<file path="config.mk">
export PLATFORM = ihp-sg13g2
export DESIGN_NAME = fetch_ctrl
export DESIGN_NICKNAME = d
export VERILOG_FILES = /design/src/rtl/fetch_ctrl_pkg.sv /design/src/rtl/fetch_ctrl.sv
export SDC_FILE = /design/constraint.sdc
export NUM_CORES = 1
export LEC_CHECK = 0
export ABC_AREA = 1
export ABC_CLOCK_PERIOD_IN_PS = 3480
export BUFFER_PORTS_ARGS = -buffer_cell sg13g2_buf_2
export CORE_UTILIZATION = 50
export CTS_CLUSTER_SIZE = 5
export DETAILED_ROUTE_END_ITERATION = 16
export PLACE_DENSITY_LB_ADDON = 0.1
export SYNTH_ARGS = -nofsm -noshare
export SYNTH_HDL_FRONTEND = slang
export SYNTH_SLANG_ARGS = --single-unit
</file>
<file path="constraint.sdc">
create_clock -name I_clk -period 3.48 [get_ports I_clk]
set_clock_uncertainty 0.1 [all_clocks]
set_input_delay 1.044 -clock I_clk [delete_from_list [all_inputs] [get_ports I_clk]]
set_output_delay 1.044 -clock I_clk [all_outputs]
set_load 0.005 [all_outputs]
</file>
<file path="src/rtl/fetch_ctrl_pkg.sv">
// Shared definitions for the instruction-fetch sequencer and the PC unit it
// commands: PC opcodes, FSM state encoding and the HALT opcode value.
package fetch_ctrl_pkg;

  // PC unit commands. The PC unit applies one of these on the falling edge
  // that follows a change of the opcode.
  localparam logic [1:0] PC_HOLD = 2'b00;
  localparam logic [1:0] PC_INC  = 2'b01;
  localparam logic [1:0] PC_LOAD = 2'b10;
  localparam logic [1:0] PC_CLR  = 2'b11;

  // Top nibble of an instruction word that stops fetching.
  localparam logic [3:0] HALT_OP = 4'hF;

  // Fetch sequencer states.
  //   S_CLR  : one cycle, tells the PC unit to clear to 0
  //   S_REQ  : issue a memory read at the current PC and wait for the ack
  //   S_OUT  : present the fetched word to decode until it is taken
  //   S_ADV  : one cycle, tells the PC unit to increment or load
  //   S_HALT : idle after a HALT instruction until a branch arrives
  typedef enum logic [2:0] {
    S_CLR  = 3'd0,
    S_REQ  = 3'd1,
    S_OUT  = 3'd2,
    S_ADV  = 3'd3,
    S_HALT = 3'd4
  } state_t;

  // True when the opcode field of an instruction matches the halt opcode.
  function automatic logic is_halt_op(input logic [3:0] op_field,
                                      input logic [3:0] halt_op);
    return op_field == halt_op;
  endfunction

endpackage

</file>
<file path="src/rtl/fetch_ctrl.sv">
// Instruction-fetch sequencer. Drives the PC unit, reads instruction memory
// over a req/ack handshake and hands words to decode over valid/ready.
//
// Handshakes:
//   memory : O_mem_req rises with O_mem_addr and both stay stable until a
//            rising edge samples I_mem_ack=1; I_mem_data is taken in that
//            same cycle and O_mem_req drops on that edge. Ack is ignored
//            while O_mem_req=0.
//   decode : O_instr_valid rises with O_instr and both stay stable until a
//            rising edge samples I_instr_ready=1 (the transfer edge); valid
//            drops on that edge. Ready may be high before valid.
//
// A branch pulse may arrive in any state. It marks a redirect as pending
// with the latest target; the redirect is applied at the next S_ADV as a
// PC load. A word whose memory ack lands while a redirect is pending is
// discarded, since it belongs to the old instruction stream.
module fetch_ctrl
  import fetch_ctrl_pkg::*;
#(
  parameter int         ADDR_W  = 16,
  parameter int         DATA_W  = 16,
  parameter logic [3:0] HALT_OP = fetch_ctrl_pkg::HALT_OP
) (
  input  logic              I_clk,
  input  logic              I_rst,
  // PC unit
  input  logic [ADDR_W-1:0] I_pc,
  output logic [1:0]        O_pc_opcode,
  output logic [ADDR_W-1:0] O_pc_next,
  // Instruction memory
  output logic              O_mem_req,
  output logic [ADDR_W-1:0] O_mem_addr,
  input  logic              I_mem_ack,
  input  logic [DATA_W-1:0] I_mem_data,
  // Decode
  output logic [DATA_W-1:0] O_instr,
  output logic              O_instr_valid,
  input  logic              I_instr_ready,
  // Redirect
  input  logic              I_branch_en,
  input  logic [ADDR_W-1:0] I_branch_target,
  // Status
  output logic              O_halted,
  output logic [15:0]       O_fetch_count,
  output state_t            O_dbg_state
);

  // ---------------------------------------------------------------------
  // State and branch bookkeeping
  // ---------------------------------------------------------------------
  state_t            state;
  state_t            state_d;

  logic              br_pending;
  logic [ADDR_W-1:0] br_target;

  // A pulse in the current cycle counts as pending immediately, and its
  // target takes precedence over an older latched one (latest wins).
  logic              br_eff;
  logic [ADDR_W-1:0] br_target_eff;

  // Handshake events seen at the coming rising edge.
  logic              mem_done;
  logic              handoff;
  logic              halt_hit;

  assign br_eff        = br_pending | I_branch_en;
  assign br_target_eff = I_branch_en ? I_branch_target : br_target;

  assign mem_done = (state == S_REQ) && O_mem_req && I_mem_ack;
  assign handoff  = (state == S_OUT) && I_instr_ready;
  assign halt_hit = is_halt_op(O_instr[DATA_W-1 -: 4], HALT_OP);

  assign O_dbg_state = state;

  // ---------------------------------------------------------------------
  // Next values of the registered outputs
  // ---------------------------------------------------------------------
  logic [1:0]        pc_opcode_d;
  logic [ADDR_W-1:0] pc_next_d;
  logic              mem_req_d;
  logic [ADDR_W-1:0] mem_addr_d;
  logic [DATA_W-1:0] instr_d;
  logic              instr_valid_d;
  logic              halted_d;
  logic [15:0]       fetch_count_d;

  // State register: every state change happens here.
  always_ff @(posedge I_clk) begin
    if (I_rst) begin
      state <= S_CLR;
    end else begin
      state <= state_d;
    end
  end

  // Next-state selection from the current state and handshake events.
  always_comb begin
    state_d = state;
    case (state)
      S_CLR: begin
        state_d = S_REQ;
      end
      S_REQ: begin
        if (mem_done) begin
          state_d = br_eff ? S_ADV : S_OUT;
        end
      end
      S_OUT: begin
        if (handoff) begin
          state_d = (halt_hit && !br_eff) ? S_HALT : S_ADV;
        end
      end
      S_ADV: begin
        state_d = S_REQ;
      end
      S_HALT: begin
        if (I_branch_en) begin
          state_d = S_ADV;
        end
      end
      default: begin
        state_d = S_CLR;
      end
    endcase
  end

  // Output decode: computes what each registered output holds next cycle.
  always_comb begin
    // The PC opcode is a one-cycle pulse; everything else holds by default.
    pc_opcode_d   = PC_HOLD;
    pc_next_d     = O_pc_next;
    mem_req_d     = O_mem_req;
    mem_addr_d    = O_mem_addr;
    instr_d       = O_instr;
    instr_valid_d = O_instr_valid;
    halted_d      = O_halted;
    fetch_count_d = O_fetch_count;

    case (state)
      S_CLR: begin
        pc_opcode_d = PC_CLR;
      end
      S_REQ: begin
        if (!O_mem_req) begin
          // First cycle in S_REQ: the PC unit has already applied the
          // previous opcode on the falling edge, so I_pc is current.
          mem_req_d  = 1'b1;
          mem_addr_d = I_pc;
        end else if (I_mem_ack) begin
          mem_req_d = 1'b0;
          if (!br_eff) begin
            instr_d       = I_mem_data;
            instr_valid_d = 1'b1;
          end
        end
      end
      S_OUT: begin
        if (I_instr_ready) begin
          instr_valid_d = 1'b0;
          fetch_count_d = O_fetch_count + 16'd1;
          if (halt_hit && !br_eff) begin
            halted_d = 1'b1;
          end
        end
      end
      S_ADV: begin
        if (br_eff) begin
          pc_opcode_d = PC_LOAD;
          pc_next_d   = br_target_eff;
        end else begin
          pc_opcode_d = PC_INC;
        end
      end
      S_HALT: begin
        if (I_branch_en) begin
          halted_d = 1'b0;
        end
      end
      default: begin
        pc_opcode_d = PC_HOLD;
      end
    endcase
  end

  // Output registers: all outputs change only on the rising edge.
  always_ff @(posedge I_clk) begin
    if (I_rst) begin
      O_pc_opcode   <= PC_HOLD;
      O_pc_next     <= '0;
      O_mem_req     <= 1'b0;
      O_mem_addr    <= '0;
      O_instr       <= '0;
      O_instr_valid <= 1'b0;
      O_halted      <= 1'b0;
      O_fetch_count <= '0;
    end else begin
      O_pc_opcode   <= pc_opcode_d;
      O_pc_next     <= pc_next_d;
      O_mem_req     <= mem_req_d;
      O_mem_addr    <= mem_addr_d;
      O_instr       <= instr_d;
      O_instr_valid <= instr_valid_d;
      O_halted      <= halted_d;
      O_fetch_count <= fetch_count_d;
    end
  end

  // Redirect capture: latch every pulse, consume the pending flag in S_ADV.
  // A pulse landing on the S_ADV edge itself is used there, so it must not
  // leave the flag set behind it.
  always_ff @(posedge I_clk) begin
    if (I_rst) begin
      br_pending <= 1'b0;
      br_target  <= '0;
    end else begin
      if (I_branch_en) begin
        br_target <= I_branch_target;
      end
      if (state == S_ADV) begin
        br_pending <= 1'b0;
      end else if (I_branch_en) begin
        br_pending <= 1'b1;
      end
    end
  end

endmodule

</file>
## Word-level counts from Yosys, hierarchy flattened

Index checks and enable logic that the tools add are counted.

- Reduce and logical (&&, ||, !) cells: 17
- Add/subtract/negate cells: 1
- Muxes and demuxes: 20
- Bitwise logic cells: 3
- Equality and inequality tests: 13

Operators with widths:

| cell | number |
|---|---|
| $add 16x1->16 const B | 1 |
| $mux 16 | 1 |
| $ne 2x2->1 const B | 7 |
| $mux 3 | 4 |
| $pmux 3 s4 | 1 |
| $mux 1 | 10 |
| $reduce_and 4->1 | 2 |
| $eq 3x2->1 const B | 2 |
| $reduce_and 2->1 | 3 |
| $reduce_and 5->1 | 1 |
| $eq 4x4->1 const B | 1 |
| $logic_and 1x1->1 | 4 |
| $pmux 1 s2 | 2 |
| $pmux 2 s2 | 1 |
| $reduce_bool 2->1 | 2 |
| $reduce_or 2->1 | 2 |
| $eq 3x1->1 const B | 1 |
| $eq 3x3->1 const B | 1 |
| $logic_not 3->1 | 1 |
| $reduce_and 3->1 | 1 |
| $mux 2 | 1 |
| $ne 2x1->1 const B | 1 |
| $not 1->1 | 2 |
| $logic_not 1->1 | 1 |
| $or 1x1->1 | 1 |

- Register bits after elaboration: 89
- Input port bits: 53
- Output and inout port bits: 72
- Word-level logic and storage cells: 65

## Longest topological paths before layout

Gate-level depths: netlist of run 1.

- Word-level depth: 6
- Mapped depth: 10
- Depth with buffers taken out: 10

## Worst setup path after synthesis of run 1

No wires, ideal clock.

- Kind: in2reg
- Start: input I_instr_ready
- End: register O_fetch_count[15]
- Setup slack: 1288 ps
- Stages on the path: 9
- Data required time: 3260 ps
- Arrival: 1973 ps
- Cell sequence: inv_1 -> nor2_2 -> nand4_1 -> nor3_2 -> nand3_1 -> nor3_2 -> nand2_2 -> nand2b_2 -> nor2b_2

- Longest elaborated chain between the ends: 1

RTL lines:

| item | line | source |
|---|---|---|
| start: declaration | fetch_ctrl.sv:38 | `input logic I_instr_ready,` |
| $reduce_and 2->1 (no source line) | - |  |
| end signal: assignment | fetch_ctrl.sv:205 | `O_fetch_count <= fetch_count_d;` |
| end: declaration | fetch_ctrl.sv:44 | `output logic [15:0] O_fetch_count,` |

Every way passes these cells.
A chain may end at the register's enable or synchronous reset.

## Worst setup path after layout of run 1

Ends and elaborated chain as after synthesis.

==> flow_summary.toml, run 1 <==
[worst_setup_path]
path_max_fanout = 6
reg2reg_slack_ns = 1.83
reg2reg_from = "O_dbg_state[2]$_SDFFE_PP0P_"
reg2reg_to = "O_fetch_count[15]$_SDFFE_PP0P_"
arrival_ns = 2.19
startpoint_type = "input port"
cp.required_ns = 3.59
reg2reg_depth = 10
worstSetupPathType = "in -> reg"
cp-end-kind = "flip-flop"

[logic_synthesis]
synth_warnings = 1
synth.distinct_cells = 22
synth_area_per_cell_um2 = 16.6
syn_inst = 426
yosysSeqAreaShare = 0.617
syn-cell-area_um2 = 7070
synth_seq_cells = 89

[clock_tree]
h-tree-depth = 4
cts_setup_buffers = 0
cts_sinks = 89
cts.clk_slew.worst_paths_ns = 0.03
clock_path_buffers = 2
cts_resized = 0
cts_tree = "built"
ctsHoldBuffers = 0
numCtsBuffers = 17
insertion_delay_ns = 0.33
cts_root_buf = "buf_4"

[placement]
portBuffers = 124
gp_congestion = 0.516
dp_hpwl_um = 10500
place_area_um2 = 8870

[routing]
viasPerCell = 4.84
wl_per_cell_um = 19.6
first_pass_iters = 4
drc = 0
vias = 3230
detail-route-antenna-nets = 0
drt_iter0_markers = 134
routed_wl_um = 13100

[sta]
max_freq_mhz = 480
rsz0062_at_grt = "false"
slew_violations = 0
fin_setup_tns_ns = 0
slew_headroom = 0.899
period_needed_ns = 2.08
worst_pin_slew_ns = 0.252
report.final.hold_viol_count = 0
finalCritPeriodShare = 0.598
fanout_violations = 1
finalSetupViolations = 0

[run_status]
violations = "max-fanout violations"
outcome = "complete, but fails checks"

[global_routing]
grt_util_all_layers = 0.0755
overflow = 0
grt_pass1_wl_um = 20200
grt_pass1_vias = 3276
antenna_found_initial = 0
grt_max_degree = 17

[die]
die_h_um = 154
rows = 31
start_util = 0.509
tap-cell-count = 0
design.die.area_um2 = 23700
ios = 125
core_area_um2 = 13900
die_x_um = 154

[layout]
syn2layout_area_growth_pct = 31.6
fillers = 713
final_area_um2 = 9300
multi_input_area_um2 = 2220
nets = 715
drive_gt1_frac = 0.226
seq_area_um2 = 4360
num_antenna_cells = 0

[power]
powerDensity_nw_per_um2 = 278
vdd_drop_max_uv = 5020
p_leak_nw = 333

[worst_hold_path]
hold_depth = 2
min_to = "O_mem_addr[2]$_SDFFE_PP0P_"
hp-class = "reg -> reg"
min_from = "O_mem_addr[2]$_SDFFE_PP0P_"

[flow_run]
max_cap_violations = 0
## logic make-up after synthesis
group | count (synthesis) | synth area share
buffers and inverters | 80 | 0.0675
and+or+nand+nor | 149 | 0.176
other | 1 | 0.00103
AOI/OAI and AO/OA | 107 | 0.138
DFF | 89 | 0.617
## flip-flops by register name, indices dropped and copies added (netlist names)
signal and count:
O_dbg_state 3, O_instr 16, O_pc_opcode 2, O_fetch_count 16, O_instr_valid 1, br_pending 1, O_mem_addr 16, O_mem_req 1
br_target 16, O_pc_next 16, O_halted 1
## report_power, final
part / internal [mW] / total, mW / switching (mW)
Clock: 0.352 / 0.606 / 0.253
Combinational: 0.156 / 0.361 / 0.205
Sequential: 1.57 / 1.62 / 0.0461
Total: 2.08 / 2.58 / 0.504
## final cells by class
cell class                      count  area share
Inverter                           57      0.0334
Clock inverter                      7     0.00410
Sequential cell                    89       0.469
Timing Repair Buffer              152       0.143
Tie cell                           89      0.0695
Clock buffer                       17      0.0422
Multi-Input combinational cell    256       0.239
## cell usage in the layout (no fill, tap or decap), types with 13 or more instances in the layout
cell and n:
inv_1 64, buf_8 16, dfrbpq_1 89, buf_2 124, nor2_1 74, tiehi 89, o21ai_1 35, nor2b_1 18
a21oi_1 71, nor3_1 20, nand2_1 13, buf_1 28
## Yosys cell counts, drive strengths merged
| cell type | n | area (um^2) |
|---|---|---|
| and3 | 1 | 12.7 |
| dfrbpq | 89 | 4360 |
| nand3 | 8 | 72.6 |
| nor3 | 23 | 230 |
| nand2b | 2 | 23.6 |
| o21ai | 35 | 318 |
| a221oi | 1 | 14.5 |
| nand4 | 3 | 32.7 |
| a21oi | 71 | 644 |
| tiehi | 1 | 7.26 |
| nor2b | 19 | 176 |
| nand2 | 15 | 116 |
| and2 | 1 | 9.07 |
| or3 | 1 | 14.5 |
| nor2 | 76 | 559 |
| inv | 57 | 310 |
| buf | 23 | 167 |
## stage by stage
step | hold slack (ns) | setup WS [ns] | instances | util | power, mW
2_1_floorplan | 0.173 | 1.29 | 514 | - | 1.82
3_3_place_gp | 0.176 | 1.13 | 643 | 0.638 | 1.99
3_5_place_dp | 0.179 | 1.07 | 643 | 0.638 | 2.00
4_1_cts | 0.190 | 1.41 | 667 | 0.669 | 2.61
5_1_grt | 0.203 | 1.27 | 667 | 0.669 | 2.71
6_report | 0.185 | 1.40 | 667 | 0.669 | 2.58
## worst max path at each step
stage / startpoint / to / slack, ns
after floorplan: I_instr_ready / O_fetch_count[15]$_SDFFE_PP0P_ / 1.29
after global placement: I_instr_ready / O_fetch_count[15]$_SDFFE_PP0P_ / 1.13
after detailed placement: I_instr_ready / O_fetch_count[15]$_SDFFE_PP0P_ / 1.07
after CTS: I_instr_ready / O_fetch_count[15]$_SDFFE_PP0P_ / 1.41
after global routing: I_instr_ready / O_fetch_count[15]$_SDFFE_PP0P_ / 1.27
final: I_instr_ready / O_fetch_count[15]$_SDFFE_PP0P_ / 1.40
## worst max-delay path: stages
cell and delay [ns]:
buf_2 0.05, inv_1 0.05, nor2_2 0.12, nand4_1 0.21, nor3_2 0.17, nand3_1 0.17, nor3_2 0.17, nand2_2 0.08
nand2b_2 0.04, nor2b_2 0.09
## per-layer routing
metal   track usage  up-vias  routed length (um)
Metal1            -     1833                   -
Metal2        0.197     1360                7570
Metal3        0.115       35                5360
Metal4            0        2                 118
Metal5            0        -                   2
Note: power is estimated with default switching activity, not from simulation.
==> run 2: changes to the inputs <==
- ABC_AREA: 1 -> 0
- ABC_CLOCK_PERIOD_IN_PS: 3480 -> 1980
- clock period: 3.48 -> 1.98 ns (I/O delays scaled with it)
==> run 2 against run 1 <==
Against the previous run: the flow still finishes with violations (max-fanout violations); largest power group unchanged; design area rose by 5.0%; worst setup slack got worse by 0.89 ns; critical path depth fell by 4; utilization fell by 0.96 points.
==> flow_summary.toml, run 2 <==
[run_status]
outcome = "complete, but fails checks"
violations = "max-fanout violations"

[logic_synthesis]
synth.distinct_cells = 36
yosysMostFrequentCell = "dfrbpq_1"
synth_top_area_frac = 0.578
synthFlopType = "dfrbpq_1"
synth_common_cells = "dfrbpq_1, nand2_1, nor2_1, a21oi_1, nor3_1"
syn_inst = 421
synth_seq_cells = 89
synth_area_leader_cell = "dfrbpq_1"
syn-cell-area_um2 = 7540
synth_warnings = 1
synth_area_per_cell_um2 = 17.9
synth_area_leaders = "dfrbpq_1, nand2_1, a21oi_1"
yosysSeqAreaShare = 0.578

[sta]
finalCritPeriodShare = 0.744
report.final.hold_viol_count = 0
max_freq_mhz = 679
fanout_violations = 1
worst_pin_slew_ns = 0.405
fin_setup_tns_ns = 0
period_needed_ns = 1.47
finalSetupViolations = 0
whs_ns = 0.197
slew_violations = 0
slew_headroom = 0.839
rsz0062_at_grt = "false"

[die]
die_h_um = 158
ios = 125
start_util = 0.509
design.die.area_um2 = 24900
rows = 32
core_area_um2 = 14800
die_x_um = 158
tap-cell-count = 0

[clock_tree]
cts.clk_slew.worst_paths_ns = 0.03
clock_path_buffers = 2
cts_resized = 0
cts_tree = "built"
cts_sinks = 89
cts_setup_buffers = 0
cts_root_buf = "buf_4"
ctsHoldBuffers = 0
insertion_delay_ns = 0.34
h-tree-depth = 4
numCtsBuffers = 17

[layout]
instances_no_fill = 668
seq_area_um2 = 4360
multi_input_area_um2 = 2830
layout_commonest_cell = "buf_2"
drive_gt1_frac = 0.259
syn2layout_area_growth_pct = 29.6
num_antenna_cells = 0
nets = 716
mostFrequentLayoutCells = "buf_2, dfrbpq_1, tiehi"
fillers = 749

[routing]
routed_wl_um = 14400
vias = 3396
viasPerCell = 5.08
first_pass_iters = 4
drc = 0
detail-route-antenna-nets = 0
drt_iter0_markers = 129
wl_per_cell_um = 21.5

[global_routing]
overflow = 0
grt_max_degree = 17
grt_pass1_wl_um = 22900
grt_pass1_vias = 3621
grt_util_all_layers = 0.0810
antenna_found_initial = 0

[worst_setup_path]
reg2reg_slack_ns = 0.52
slowest_delay_ns = 0.34
cp-end-kind = "flip-flop"
reg2reg_from = "O_dbg_state[1]$_SDFFE_PP0P_"
path_cells = "buf_2 -> nand3b_1 -> buf_1 -> nor4_2 -> nand4_1 -> a21oi_1"
cp.required_ns = 2.08
critical_path_buf_inv_count = 2
arrival_ns = 1.58
reg2reg_depth = 6
crit_family = "simple AND/OR/NAND/NOR gates"
path_max_fanout = 7
worstSetupPathType = "in -> reg"
crit_slowest_cell = "nor4_2"
reg2reg_to = "O_instr[6]$_SDFFE_PP0P_"
startpoint_type = "input port"

[power]
vdd_drop_max_uv = 3630
pwr-share-seq = 0.662
power.share.clock = 0.281
combPwrFrac = 0.057
netSwitchingFraction = 0.153
p_total_mw = 3.79
p_int_mw = 3.21
powerDensity_nw_per_um2 = 389
p_leak_nw = 367
p_sw_uw = 580

[placement]
dp_hpwl_um = 11600
dp.cells = 644
portBuffers = 124
gp_congestion = 0.531

[flow_run]
max_cap_violations = 0

[worst_hold_path]
min_to = "O_mem_addr[14]$_SDFFE_PP0P_"
min_from = "O_mem_addr[14]$_SDFFE_PP0P_"
hold_depth = 2
hp-class = "reg -> reg"
-- run 2: changes by cell type in the layout (fill, tap and decap cells not counted), sizes merged, moves of 5 or more --
cell and delta:
nand2 +57, inv -47, nor2 -31, a21oi -22, o21ai -22, and2 +18, mux2 +16, nor2b -16
buf +13, xnor2 +6, or2 +5
-- run 2: how the worst max path moves through the flow --
stage               slack [ns]                             end                   startpoint  cells past startpoint
floorplan                 0.41        O_instr[10]$_SDFFE_PP0P_                  I_branch_en                      6
global placement          0.20  O_fetch_count[10]$_SDFFE_PP0P_                I_instr_ready                      6
detailed placement        0.17  O_fetch_count[13]$_SDFFE_PP0P_                I_instr_ready                      6
CTS                       0.50         O_instr[4]$_SDFFE_PP0P_  O_dbg_state[1]$_SDFFE_PP0P_                      6
global route              0.37         O_instr[4]$_SDFFE_PP0P_  O_dbg_state[1]$_SDFFE_PP0P_                      6
finish                    0.51   O_fetch_count[7]$_SDFFE_PP0P_                I_instr_ready                      6
-- run 2: kinds of logic after synthesis --
logic type / after synthesis / share of synthesized area
AO/OA/AOI/OAI: 64 / 0.0843
XOR/XNOR: 6 / 0.0116
buffers and inverters: 40 / 0.0455
flip-flops: 89 / 0.578
multiplexers: 16 / 0.0385
other: 1 / 0.000963
AND/OR/NAND/NOR: 205 / 0.241
-- run 2: metal layers --
layer	global-route usage	vias up	routed length [um]
Metal1	-	1874	-
Metal2	0.210	1479	8150
Metal3	0.123	39	6100
Metal4	0	4	140
Metal5	0	-	9
-- run 2: tightest hold or removal path: cells and delay by family, from the launching register on --
kind | cells | cell delay (ns)
flip-flops | 1 | 0.18
AND/OR/NAND/NOR | 1 | 0.03
AO/OA/AOI/OAI | 1 | 0.05
-- run 2: power by group through the flow --
stage	sequential, mW	clock, mW	combinational, mW
after floorplan	2.54	0	0.119
after global placement	2.54	0	0.211
after detailed placement	2.54	0	0.213
after CTS	2.51	1.10	0.215
after global routing	2.51	1.18	0.242
final	2.51	1.07	0.215
-- run 2: through the flow --
step / area (um^2) / worst slack (ns) / utilization
2_1_floorplan: 8180 / 0.410 / -
3_3_place_gp: 9340 / 0.198 / 0.631
3_5_place_dp: 9340 / 0.172 / 0.631
4_1_cts: 9770 / 0.504 / 0.660
5_1_grt: 9770 / 0.369 / 0.660
6_report: 9770 / 0.507 / 0.660
-- run 2: cell type report --
type / count / share of cell area
Multi-Input combinational cell: 291 / 0.289
Sequential cell: 89 / 0.446
Inverter: 10 / 0.00557
Clock inverter: 7 / 0.00390
Timing Repair Buffer: 165 / 0.148
Clock buffer: 17 / 0.0401
Tie cell: 89 / 0.0661
